<file path="config.mk">
export PLATFORM = ihp-sg13g2
export DESIGN_NAME = pipe_stage_buf_flat
export DESIGN_NICKNAME = d
export VERILOG_FILES = /design/src/rtl/pipe_stage_buf_if.sv /design/src/rtl/pipe_stage_buf.sv /design/src/flat_wrapper.sv
export SDC_FILE = /design/constraint.sdc
export NUM_CORES = 1
export LEC_CHECK = 0
export BUFFER_PORTS_ARGS = -buffer_cell sg13g2_buf_2
export CAP_MARGIN = 10
export CORE_MARGIN = 20
export CORE_UTILIZATION = 34
export CTS_CLUSTER_SIZE = 8
export DETAILED_ROUTE_END_ITERATION = 8
export PLACE_DENSITY = 0.6
export SLEW_MARGIN = 25
export SYNTH_ARGS = -nofsm -noshare
export SYNTH_HDL_FRONTEND = slang
export SYNTH_SLANG_ARGS = --single-unit
</file>
<file path="constraint.sdc">
create_clock -name clk -period 2 [get_ports clk]
set_input_delay 0.2 -clock clk [delete_from_list [all_inputs] [get_ports clk]]
set_output_delay 0.2 -clock clk [all_outputs]
set_load 0.05 [all_outputs]
</file>
<file path="src/rtl/pipe_stage_buf_if.sv">
// Valid/ready handshake bundle for one pipeline stage boundary (upstream in_* side, downstream out_* side).
// master drives the payload toward the stage; slave is the stage itself.
interface pipe_stage_buf_if #(
    parameter int unsigned DATA_W = 96
);
    logic              in_valid;
    logic              in_ready;
    logic [DATA_W-1:0] in_data;
    logic              out_valid;
    logic              out_ready;
    logic [DATA_W-1:0] out_data;

    modport master (
        output in_valid, in_data, out_ready,
        input  in_ready, out_valid, out_data
    );

    modport slave (
        input  in_valid, in_data, out_ready,
        output in_ready, out_valid, out_data
    );
endinterface

</file>
<file path="src/rtl/pipe_stage_buf.sv">
// Generic inter-stage pipeline register: valid/ready on both sides, optional skid entry,
// flush that kills in-flight entries, saturating stall/flush counters.
module pipe_stage_buf #(
    parameter int unsigned       DATA_W     = 96,
    parameter bit                SKID_EN    = 1'b1,
    parameter logic [DATA_W-1:0] FLUSH_DATA = '0,
    parameter int unsigned       CNT_W      = 16
) (
    input  logic             clk,
    input  logic             rst_n,
    input  logic             flush,
    pipe_stage_buf_if.slave  bus,
    output logic [1:0]       occupancy,
    output logic [CNT_W-1:0] stall_cnt,
    output logic [CNT_W-1:0] flush_cnt
);

    localparam logic [CNT_W-1:0] CNT_MAX = {CNT_W{1'b1}};

    logic              valid_m_q, valid_m_d;
    logic [DATA_W-1:0] data_m_q,  data_m_d;
    logic              valid_s_q, valid_s_d;
    logic [DATA_W-1:0] data_s_q,  data_s_d;
    logic [CNT_W-1:0]  stall_cnt_q, stall_cnt_d;
    logic [CNT_W-1:0]  flush_cnt_q, flush_cnt_d;

    logic in_ready_c;
    logic in_fire_c;
    logic out_fire_c;

    // With a skid entry in_ready depends only on state; without it, it looks through to out_ready.
    assign in_ready_c = SKID_EN ? !valid_s_q : (!valid_m_q || bus.out_ready);
    assign in_fire_c  = bus.in_valid && in_ready_c && !flush;
    assign out_fire_c = valid_m_q && bus.out_ready;

    // Entry next-state; data_m returns to FLUSH_DATA whenever main empties so out_data is a plain flop.
    always_comb begin
        valid_m_d = valid_m_q;
        data_m_d  = data_m_q;
        valid_s_d = valid_s_q;
        data_s_d  = data_s_q;

        if (flush) begin
            valid_m_d = 1'b0;
            valid_s_d = 1'b0;
            data_m_d  = FLUSH_DATA;
        end else if (SKID_EN) begin
            if (out_fire_c || !valid_m_q) begin
                if (valid_s_q) begin
                    valid_m_d = 1'b1;
                    data_m_d  = data_s_q;
                    valid_s_d = in_fire_c;
                    if (in_fire_c) begin
                        data_s_d = bus.in_data;
                    end
                end else if (in_fire_c) begin
                    valid_m_d = 1'b1;
                    data_m_d  = bus.in_data;
                end else begin
                    valid_m_d = 1'b0;
                    data_m_d  = FLUSH_DATA;
                end
            end else if (in_fire_c) begin
                valid_s_d = 1'b1;
                data_s_d  = bus.in_data;
            end
        end else begin
            if (in_fire_c) begin
                valid_m_d = 1'b1;
                data_m_d  = bus.in_data;
            end else if (out_fire_c) begin
                valid_m_d = 1'b0;
                data_m_d  = FLUSH_DATA;
            end
        end
    end

    // Saturating performance counters; a stall in a flush cycle still counts.
    always_comb begin
        stall_cnt_d = stall_cnt_q;
        flush_cnt_d = flush_cnt_q;
        if (valid_m_q && !bus.out_ready && (stall_cnt_q != CNT_MAX)) begin
            stall_cnt_d = stall_cnt_q + CNT_W'(1);
        end
        if (flush && (flush_cnt_q != CNT_MAX)) begin
            flush_cnt_d = flush_cnt_q + CNT_W'(1);
        end
    end

    always_ff @(posedge clk or negedge rst_n) begin
        if (!rst_n) begin
            valid_m_q   <= 1'b0;
            data_m_q    <= FLUSH_DATA;
            stall_cnt_q <= '0;
            flush_cnt_q <= '0;
        end else begin
            valid_m_q   <= valid_m_d;
            data_m_q    <= data_m_d;
            stall_cnt_q <= stall_cnt_d;
            flush_cnt_q <= flush_cnt_d;
        end
    end

    if (SKID_EN) begin : g_skid
        always_ff @(posedge clk or negedge rst_n) begin
            if (!rst_n) begin
                valid_s_q <= 1'b0;
                data_s_q  <= '0;
            end else begin
                valid_s_q <= valid_s_d;
                data_s_q  <= data_s_d;
            end
        end
    end else begin : g_no_skid
        assign valid_s_q = 1'b0;
        assign data_s_q  = '0;
    end

    assign bus.in_ready  = in_ready_c;
    assign bus.out_valid = valid_m_q;
    assign bus.out_data  = data_m_q;
    assign occupancy     = 2'(valid_m_q) + 2'(valid_s_q);
    assign stall_cnt     = stall_cnt_q;
    assign flush_cnt     = flush_cnt_q;

endmodule

</file>
<file path="src/flat_wrapper.sv">
// flat-port wrapper written by rule: the top's interface ports become plain ports
module pipe_stage_buf_flat 
#(
    parameter int unsigned       DATA_W     = 96,
    parameter bit                SKID_EN    = 1'b1,
    parameter logic [DATA_W-1:0] FLUSH_DATA = '0,
    parameter int unsigned       CNT_W      = 16
)
  (clk, rst_n, flush, occupancy, stall_cnt, flush_cnt, bus_in_valid, bus_in_data, bus_out_ready, bus_in_ready, bus_out_valid, bus_out_data);
  pipe_stage_buf_if #(.DATA_W(DATA_W)) bus_i ();
  input  logic clk;
  input  logic rst_n;
  input  logic flush;
  output logic [1:0] occupancy;
  output logic [CNT_W-1:0] stall_cnt;
  output logic [CNT_W-1:0] flush_cnt;
  input wire logic [$bits(bus_i.in_valid)-1:0] bus_in_valid;
  input wire logic [$bits(bus_i.in_data)-1:0] bus_in_data;
  input wire logic [$bits(bus_i.out_ready)-1:0] bus_out_ready;
  output wire logic [$bits(bus_i.in_ready)-1:0] bus_in_ready;
  output wire logic [$bits(bus_i.out_valid)-1:0] bus_out_valid;
  output wire logic [$bits(bus_i.out_data)-1:0] bus_out_data;
  assign bus_i.in_valid = bus_in_valid;
  assign bus_i.in_data = bus_in_data;
  assign bus_i.out_ready = bus_out_ready;
  assign bus_in_ready = bus_i.in_ready;
  assign bus_out_valid = bus_i.out_valid;
  assign bus_out_data = bus_i.out_data;
  pipe_stage_buf #(.DATA_W(DATA_W), .SKID_EN(SKID_EN), .FLUSH_DATA(FLUSH_DATA), .CNT_W(CNT_W)) u_core (.clk(clk), .rst_n(rst_n), .flush(flush), .bus(bus_i), .occupancy(occupancy), .stall_cnt(stall_cnt), .flush_cnt(flush_cnt));
endmodule
</file>
==> key figures, run 1 <==
Run status
  • Status: finished clean

Route
  • Metal4 WL post-DR: between 200 and 250 um
  • Number of vias per cell: 6.21
  • Routed len/inst: 33.1 um
  • Starting DRT DRC Count: about 290
  • Routed WL: ~38 mm
  • Top routing layer in use: Metal4
  • DRC violations left: 0
  • DRT Metal2 WL: 19.4 mm
  • Routed Antenna Nets: 0
  • Routed via count: a little over 7,000
  • Iteration count of the initial detailed-routing pass: 4
  • Metal3 wire length: 18.3 mm

Yosys
  • Area leader, netlist: dfrbpq_1
  • Netlist Area Pre-Place: 17,500 um^2
  • Post-synthesis area per instance: 21.7 um^2
  • Netlist cell types: 30
  • Syn_nets: 906
  • Ranking of synthesized cells by area: dfrbpq_1, mux2_1, a22oi_1
  • Synth top area share: 0.634
  • Post-synthesis sequential area ratio: 0.634
  • Yosys warnings: 1
  • Cells after Synth: about 800
  • #FFs+latches synth: roughly 230

Setup path
  • Critical path peak fanout: 8
  • WP data required: between 2 and 2.5 ns
  • Startpoint Class: register
  • Critical path capture point type: register
  • Critical path arrival: ~1.6 ns
  • Worst Path Class, Setup: reg2reg

CTS
  • CTS Root Cell: buf_8
  • CTS HTree Levels: 3
  • CTS resizes: 0
  • Skew-Pair Late Insertion Delay: ~0.29 ns
  • Hold_buf cts: 0
  • Post-CTS setup repair buffer count: 0
  • CTS Buffer Depth: 3
  • Reg clk slew, reported paths: about 0.030 ns
  • CTS Buf Count: 38
  • CTS tree: built
  • Clk sink count: 226

STA
  • Max Freq: ~680 MHz
  • Final Hold Fails: 0
  • Max-fanout violation count: 0
  • Setup violators final: 0
  • Rel. slew slack: 0.859
  • Crit share post-route: 0.740
  • RSZ-0062 raised after global routing: no
  • Clock skew: around 0.011 ns
  • Setup TNS: 0 ns
  • Final Max Tran Viols: 0
  • Tmin final: 1.48 ns
  • Worst Tran Pin Value: approximately 0.35 ns
  • Worst Setup Slack, final: 0.520 ns

Global routing
  • First-pass GRT wire length: 57.0 mm
  • Initial antenna violation count: 0
  • Overall Global Routing Usage: 0.0687
  • Largest net degree at the start of global routing: 9
  • Grt total ovfl: 0
  • Vias in the first global route: 7,740

Min path
  • Hold Path Class: in2reg

Floorplanning
  • Die H: 267 um
  • N_taps: 0
  • Core Area: between 50,000 and 60,000 um^2
  • Initial cell density of the core: 0.346
  • Die area: 71,100 um^2
  • # IOs: between 200 and 250
  • Rows: 59
  • Die W: 267 um

Place
  • Number of port buffers: about 230
  • Pre-CTS setup slack: ~0.44 ns
  • RePlAce Congestion: between 0.5 and 0.6
  • Post-DP HPWL: just under 30 mm

Cells and area
  • Final Util: 0.430
  • N_diodes: 0
  • Layout area overhead: 24.2%
  • Final net count: 1,245
  • Share of cells above drive strength 1: 0.268
  • Fill count: 2,982

Power
  • Lkg Pwr: approximately 1900 nW
  • Pwr Density: a little under 600 nW/um^2
  • Max VDD drop: roughly 0.0082 V

Job
  • MaxCap Viol Count: 0
## metrics by stage
step	cells	total power, mW	hold slack [ns]	cell area (um^2)
final	1146	12.6	0.109	21700
after global routing	1146	13.0	0.0734	21700
after CTS	1146	12.7	0.0805	21700
after detailed placement	1104	8.61	0.276	20000
after global placement	1104	8.59	0.273	20000
after floorplan	805	8.10	0.297	17500
## where the power goes
group | internal, mW | switching [mW]
combinational | 0.522 | 0.736
sequential | 7.00 | 0.290
clock | 2.72 | 1.36
total | 10.2 | 2.38
## path summary, 6_finish.rpt
path                                    startpoint                      end  slack (ns)  depth (start not counted)
max reg2reg                   u_core.bus.out_valid  u_core.bus.out_data[14]        0.52                          6
min reg2reg                u_core.bus.out_data[72]  u_core.bus.out_data[72]        0.28                          2
max in group asynchronous                    rst_n      u_core.data_s_q[51]        1.07                          4
max                           u_core.bus.out_valid  u_core.bus.out_data[14]        0.52                          6
min                                bus_in_data[69]      u_core.data_s_q[69]        0.11                          2
min in group asynchronous                    rst_n      u_core.data_s_q[81]        0.19                          1
## per-layer routing
| layer | global-route usage | vias to the layer above |
|---|---|---|
| Metal1 | - | 3758 |
| Metal2 | 0.157 | 3321 |
| Metal3 | 0.120 | 40 |
| Metal4 | 0.000903 | 0 |
| Metal5 | 0 | - |
## flip-flops by register name (all words and copies together), names as in the netlist
signal and count:
u_core.stall_cnt 16, u_core.data_s_q 96, u_core.bus.out_data 96, u_core.valid_s_q 1, u_core.flush_cnt 16, u_core.bus.out_valid 1
## cell usage in the layout, fill, tap and decap left out, types with 13 or more instances in the layout
cell type and n:
buf_2 244, dfrbpq_1 226, buf_1 106, nand2_1 104, o21ai_1 100, mux2_1 100
a22oi_1 96, buf_16 34, a21oi_1 18, nor2_1 13, nand4_1 13, nand3_1 13
buf_8 13
## worst max-delay path, stage by stage, from the launching register on
cell      delay [ns]
dfrbpq_1        0.22
nand2b_1        0.24
nor2_2          0.36
buf_4           0.23
buf_1           0.17
nand2_1         0.09
o21ai_1         0.04
## cells by family (layout without fill, tap and decap cells)
| group | Yosys count | count (layout) | share of synthesized area |
|---|---|---|---|
| multiplexers | 102 | 102 | 0.106 |
| buffers and inverters | 73 | 414 | 0.0427 |
| XOR/XNOR | 10 | 10 | 0.00831 |
| AND/OR/NAND/NOR | 178 | 178 | 0.0863 |
| flip-flops | 226 | 226 | 0.634 |
| AO/OA/AOI/OAI | 216 | 216 | 0.122 |
## area by class of cell
class	instances	area, um^2	area share
Inverter	11	59.9	0.00276
Multi-Input combinational cell	506	5650	0.260
Sequential cell	226	11100	0.510
Clock buffer	42	1710	0.0788
Timing Repair Buffer	361	3210	0.148
## synthesized netlist by cell type
cell type,number
dfrbpq_1,226
nand2_1,104
mux2_1,100
o21ai_1,100
a22oi_1,96
buf_2,32
a21oi_1,18
buf_1,13
nand3_1,13
nand4_1,13
nor2_1,13
buf_4,11
inv_1,11
and2_1,7
xnor2_1,7
buf_8,6
nor2b_1,5
nor3_1,5
and3_1,4
nor2_2,3
xor2_1,3
a21o_1,2
and4_1,2
mux2_2,2
nand2b_1,2
nor3_2,2
nor4_2,2
nand3b_1,1
nor2b_2,1
or3_1,1
(Power assumes the default switching activity.)
==> run 2: changes to the inputs <==
--- a/config.mk
+++ b/config.mk
@@ -11,7 +11,7 @@
 export CORE_UTILIZATION = 34
 export CTS_CLUSTER_SIZE = 8
 export DETAILED_ROUTE_END_ITERATION = 8
-export PLACE_DENSITY = 0.6
+export PLACE_DENSITY = 0.62
 export SLEW_MARGIN = 25
 export SYNTH_ARGS = -nofsm -noshare
 export SYNTH_HDL_FRONTEND = slang
==> constraint.sdc (replaced) <==
create_clock -name clk -period 1.2 [get_ports clk]
set_input_delay 0.12 -clock clk [delete_from_list [all_inputs] [get_ports clk]]
set_output_delay 0.12 -clock clk [all_outputs]
set_load 0.05 [all_outputs]
==> key figures, run 2 (synthesis gave the netlist of run 1 again) <==
STA
  • Max-fanout violation count: 0
  • Worst Setup Slack, final: roughly 0.089 ns
  • Max Freq: ~900 MHz
  • Clock skew: 0.00730 ns
  • Worst Tran Pin Value: 0.271 ns
  • RSZ-0062 raised after global routing: yes
  • Final Max Tran Viols: 0
  • Final Hold Fails: 0
  • Hold slack: approximately 0.034 ns
  • Tmin final: ~1.1 ns
  • Crit share post-route: 0.926
  • Rel. slew slack: 0.892
  • Setup violators final: 0

Cells and area
  • Most frequent cells in the layout: buf_2, dfrbpq_1, nand2_1, o21ai_1, mux2_1
  • Leading cell type in the layout, fill and taps excluded: buf_2
  • Final net count: between 1,000 and 1,500
  • Share of cells above drive strength 1: 0.312
  • Fill count: between 2,000 and 3,000
  • Final non-filler cell total: about 1,200
  • N_diodes: 0
  • Layout area overhead: 29.2%

Route
  • Routed len/inst: between 30 and 40 um
  • DRT Metal2 WL: 19.5 mm
  • DRC violations left: 0
  • Iteration count of the initial detailed-routing pass: 4
  • Routed Antenna Nets: 0
  • Routed WL: roughly 38 mm
  • Metal3 wire length: roughly 18 mm
  • Routed via count: between 7,000 and 8,000
  • Number of vias per cell: 6.17
  • Starting DRT DRC Count: 220
  • Metal4 WL post-DR: 333 um

Setup path
  • WP data required: ~1.4 ns
  • Critical path peak fanout: 8
  • Critical path capture point type: register
  • Critical path arrival: around 1.3 ns
  • Startpoint Class: register
  • Worst Path Class, Setup: reg2reg

Power
  • Lkg Pwr: between 1500 and 2000 nW
  • Max VDD drop: ~0.022 V
  • Pwr Density: 938 nW/um^2

Global routing
  • Vias in the first global route: around 8,100
  • Overall Global Routing Usage: 0.0685
  • Initial antenna violation count: 0
  • First-pass GRT wire length: between 50 and 60 mm
  • Largest net degree at the start of global routing: 9
  • Grt total ovfl: 0

Place
  • Pre-CTS setup slack: -0.0572 ns
  • Post-Place Cells: 1,137
  • Number of port buffers: approximately 230
  • Post-DP HPWL: roughly 30 mm
  • RePlAce Congestion: 0.576

Min path
  • Hold Path Class: in2reg

CTS
  • Skew-Pair Late Insertion Delay: 0.29 ns
  • CTS Buf Count: 38
  • Clk sink count: 226
  • CTS HTree Levels: 3
  • CTS tree: built
  • Reg clk slew, reported paths: 0.03 ns
  • CTS Buffer Depth: 3
  • CTS Root Cell: buf_8

Floorplanning
  • Core Area: 50,400 um^2
  • Die H: roughly 270 um
  • Die area: 71,100 um^2
  • # IOs: ~230
  • Rows: a little under 60
  • Die W: ~270 um
  • Initial cell density of the core: 0.346
  • N_taps: 0

Run status
  • Status: finished clean

Job
  • MaxCap Viol Count: 0
## run 2: report_power, final
part           internal, mW  total, mW  switching, mW
logic                 0.956       2.24           1.28
clock network          4.54       6.79           2.25
registers              11.7       12.1          0.457
total                  17.2       21.2           3.99
## run 2: worst max-delay path, stage by stage, from the launching register on
cell and delay (ns):
dfrbpq_1 0.19, nor2b_2 0.16, nand2_1 0.16, buf_4 0.16, buf_2 0.16, mux2_1 0.16
## run 2: final cells by class
type	instances	area [um^2]	area share
Clock buffer	42	1710	0.0758
Multi-Input combinational cell	506	5650	0.251
Sequential cell	226	11100	0.491
Timing Repair Buffer	401	4060	0.180
Inverter	11	59.9	0.00265
## run 2: metrics by stage
| stage | instance area [um^2] | power [mW] | utilization | setup TNS (ns) |
|---|---|---|---|---|
| 2_1_floorplan | 17500 | 13.5 | - | 0 |
| 3_3_place_gp | 20700 | 14.4 | 0.411 | 0 |
| 3_5_place_dp | 20700 | 14.4 | 0.411 | -0.676 |
| 4_1_cts | 22500 | 21.3 | 0.446 | 0 |
| 5_1_grt | 22600 | 21.8 | 0.447 | -0.000245 |
| 6_report | 22600 | 21.2 | 0.447 | 0 |
## run 2: worst paths after layout
| kind | cells past startpoint | from | to | slack (ns) |
|---|---|---|---|---|
| min in group asynchronous | 2 | rst_n | u_core.bus.out_data[71] | 0.25 |
| worst min-delay path | 2 | bus_in_data[90] | u_core.data_s_q[90] | 0.03 |
| worst min register to register | 2 | u_core.bus.out_data[14] | u_core.bus.out_data[14] | 0.28 |
| worst max-delay path | 5 | u_core.bus.out_valid | u_core.data_s_q[67] | 0.09 |
| max in group asynchronous | 3 | rst_n | u_core.bus.out_data[88] | 0.62 |
| worst max register to register | 5 | u_core.bus.out_valid | u_core.data_s_q[67] | 0.09 |
## run 2: repair_timing
action	4_1_cts	5_1_grt
setup buffers	0	1
hold buffers	4	2
pin swaps	0	1
hold endpoints to repair	4	2
endpoints found under the setup margin	8	42
resized for setup	1	7
## run 2: per-layer routing
metal | track usage | part of all wire | up-vias
Metal5 | 0 | 0 | -
Metal4 | 0 | 0.0088 | 0
Metal3 | 0.119 | 0.48 | 66
Metal2 | 0.159 | 0.51 | 3420
Metal1 | - | - | 3833
==> run 3: changes to the inputs <==
--- a/config.mk
+++ b/config.mk
@@ -5,6 +5,7 @@
 export SDC_FILE = /design/constraint.sdc
 export NUM_CORES = 1
 export LEC_CHECK = 0
+export ABC_AREA = 1
 export BUFFER_PORTS_ARGS = -buffer_cell sg13g2_buf_2
 export CAP_MARGIN = 10
 export CORE_MARGIN = 20
==> key figures, run 3 <==
Global routing
  • Vias in the first global route: 8,512
  • Initial antenna violation count: 0
  • Overall Global Routing Usage: 0.0706
  • GRT Metal4 Usage: 0
  • Metal3 usage: 0.128
  • GR peak layer: Metal2
  • Largest net degree at the start of global routing: 9
  • Grt total ovfl: 0
  • First-pass GRT wire length: roughly 60 mm
  • Metal2 Track Usage GR: 0.157

Yosys
  • Yosys warnings: 1
  • Netlist cell types: 22
  • Most common flop cell mapped by yosys: dfrbpq_1
  • Cells after Synth: ~860
  • Netlist Area Pre-Place: about 18,000 um^2
  • Synth top cells by count: dfrbpq_1, nand2_1, o21ai_1, a22oi_1, mux2_1
  • Area leader, netlist: dfrbpq_1
  • Syn_nets: roughly 970
  • Post-synthesis sequential area ratio: 0.624
  • Ranking of synthesized cells by area: dfrbpq_1, mux2_1, a22oi_1
  • Post-synthesis area per instance: approximately 21 um^2
  • #FFs+latches synth: ~230
  • Synth top area share: 0.624
  • Cell with the most instances after synthesis: dfrbpq_1

Floorplanning
  • Die area: about 70,000 um^2
  • Core Area: 50,800 um^2
  • N_taps: 0
  • Initial cell density of the core: 0.349
  • Rows: around 60
  • Die H: ~270 um
  • # IOs: 233
  • Die W: 268 um

Cells and area
  • Multi-input gate area: around 6100 um^2
  • Layout area overhead: 32.3%
  • Cell area after layout: approximately 23,000 um^2
  • Final net count: between 1,000 and 1,500
  • N_diodes: 0
  • Share of cells above drive strength 1: 0.342
  • Register area: approximately 11,000 um^2
  • Leading cell type in the layout, fill and taps excluded: buf_2
  • Most frequent cells in the layout: buf_2, dfrbpq_1, buf_1, nand2_1, o21ai_1
  • Fill count: 2,931

CTS
  • CTS tree: built
  • CTS Root Cell: buf_8
  • CTS HTree Levels: 3
  • Skew-Pair Late Insertion Delay: approximately 0.29 ns
  • Reg clk slew, reported paths: approximately 0.030 ns
  • CTS Buf Count: 38
  • Clk sink count: roughly 230
  • CTS Buffer Depth: 3

Power
  • Tot Pwr: about 21 mW
  • Flop pwr share: 0.572
  • Combinational Power Share: 0.107
  • Pwr Density: about 900 nW/um^2
  • Pint: about 17 mW
  • Lkg Pwr: between 1500 and 2000 nW
  • Switching pwr: 3.85 mW
  • Power share of the clock group: 0.321
  • Switching Fraction: 0.183
  • Max VDD drop: between 0.01 and 0.015 V

Setup path
  • Critical path arrival: ~1.6 ns
  • CP Buf/Inv Count: 3
  • Worst Path Class, Setup: reg2reg
  • Startpoint Class: register
  • R2r setup slk: -0.24 ns
  • Slowest stage cell, crit path: dfrbpq_2
  • Critical path depth: 12
  • CP startpoint: u_core.stall_cnt[2]
  • WP data required: ~1.4 ns
  • CP max stage delay: 0.19 ns
  • Register-to-Register Path Depth: 12
  • Worst reg2reg path endpoint: u_core.stall_cnt[10]
  • Crit path capture: u_core.stall_cnt[10]
  • Critical path capture point type: register
  • Critical path peak fanout: 4
  • FF-to-FF Start: u_core.stall_cnt[2]
  • Delay-heaviest family, CP: simple AND/OR/NAND/NOR gates
  • Cells along the critical path: inv_2, nor3_2, nand4_1, buf_4, nor3_2, nand3_1, nor3_2, nand3_1, nand2_2, buf_2, nand2_2, nand2_2

Route
  • Routed len/inst: roughly 31 um
  • Starting DRT DRC Count: around 210
  • Routed via count: around 7,600
  • Iteration count of the initial detailed-routing pass: 4
  • DRC violations left: 0
  • Number of vias per cell: 5.92
  • Routed Antenna Nets: 0
  • Routed WL: 39.6 mm

Place
  • Number of port buffers: 232
  • Area after DPL: about 21,000 um^2
  • Pre-CTS setup slack: -0.232 ns
  • Post-DP HPWL: 31.2 mm
  • RePlAce Congestion: between 0.5 and 0.6

STA
  • Rel. slew slack: 0.904
  • RSZ-0062 raised after global routing: yes
  • Crit share post-route: 1.20
  • Setup TNS: -6.49 ns
  • Final Max Tran Viols: 0
  • Tmin final: approximately 1.4 ns
  • Setup violators final: 32
  • Max Freq: a little under 700 MHz
  • Clock skew: between 0.006 and 0.007 ns
  • Final Hold Fails: 0
  • Worst Setup Slack, final: -0.243 ns
  • Hold slack: 0.0350 ns
  • Worst Tran Pin Value: 0.240 ns
  • Max-fanout violation count: 0

Job
  • MaxCap Viol Count: 0

Min path
  • Hold Path Class: in2reg

Run status
  • Status: complete, but fails checks
  • Failing checks: setup timing
==> run 3: worst min-delay path by stage <==
stage / slack, ns / end / cells past startpoint / from
floorplan: 0.22 / u_core.bus.out_data[0] / 0 / rst_n
global placement: 0.28 / u_core.bus.out_data[13] / 2 / u_core.bus.out_data[13]
detailed placement: 0.28 / u_core.bus.out_data[14] / 2 / u_core.bus.out_data[14]
CTS: 0.0003 / u_core.data_s_q[36] / 2 / bus_in_data[36]
global route: 0.0004 / u_core.data_s_q[40] / 2 / bus_in_data[40]
finish: 0.03 / u_core.data_s_q[94] / 2 / bus_in_data[94]
==> run 3: logic make-up after synthesis <==
kind of cell | after synthesis | synth area share
AO/OA/AOI/OAI | 205 | 0.114
XOR/XNOR | 15 | 0.0123
buffers and inverters | 88 | 0.0373
flip-flops | 226 | 0.624
multiplexers | 96 | 0.0982
AND/OR/NAND/NOR | 234 | 0.114
==> run 3: cell type report <==
class,instances,share of cell area
inverters,23,0.00572
multi-input cells,550,0.259
clock buffers,42,0.0728
flip-flops and latches,226,0.472
repair buffers,450,0.191
==> run 3: power groups by stage <==
stage	clock network, mW	registers (mW)	logic (mW)
2_1_floorplan	0	12.5	0.835
3_3_place_gp	0	12.1	2.16
3_5_place_dp	0	12.1	2.19
4_1_cts	6.86	12.1	2.22
5_1_grt	7.14	12.1	2.42
6_report	6.77	12.1	2.25
==> run 3: metrics by stage <==
step,utilization,instances
after global placement,0.419,1223
after CTS,0.456,1276
after floorplan,-,864
after global routing,0.462,1291
after detailed placement,0.419,1223
final,0.462,1291
==> run 3: repair_timing <==
item	CTS	global route
hold endpoints to repair	1	14
setup buffers	11	2
endpoints found under the setup margin	150	91
hold buffers	1	14
pin swaps	14	6
gates resized for setup	17	17
==> run 3: worst reg2reg max path: cells and delay by family (launching register included) <==
| family | cells | stage delay [ns] |
|---|---|---|
| buf+inv | 3 | 0.28 |
| flops | 1 | 0.19 |
| simple gates | 9 | 0.87 |
==> run 3: layer usage <==
layer | routed length, um | share of wire | vias to the layer above
Metal1 | - | - | 4069
Metal3 | 19500 | 0.49 | 63
Metal4 | 257 | 0.0065 | 0
Metal5 | 0 | 0 | -
Metal2 | 19800 | 0.50 | 3515
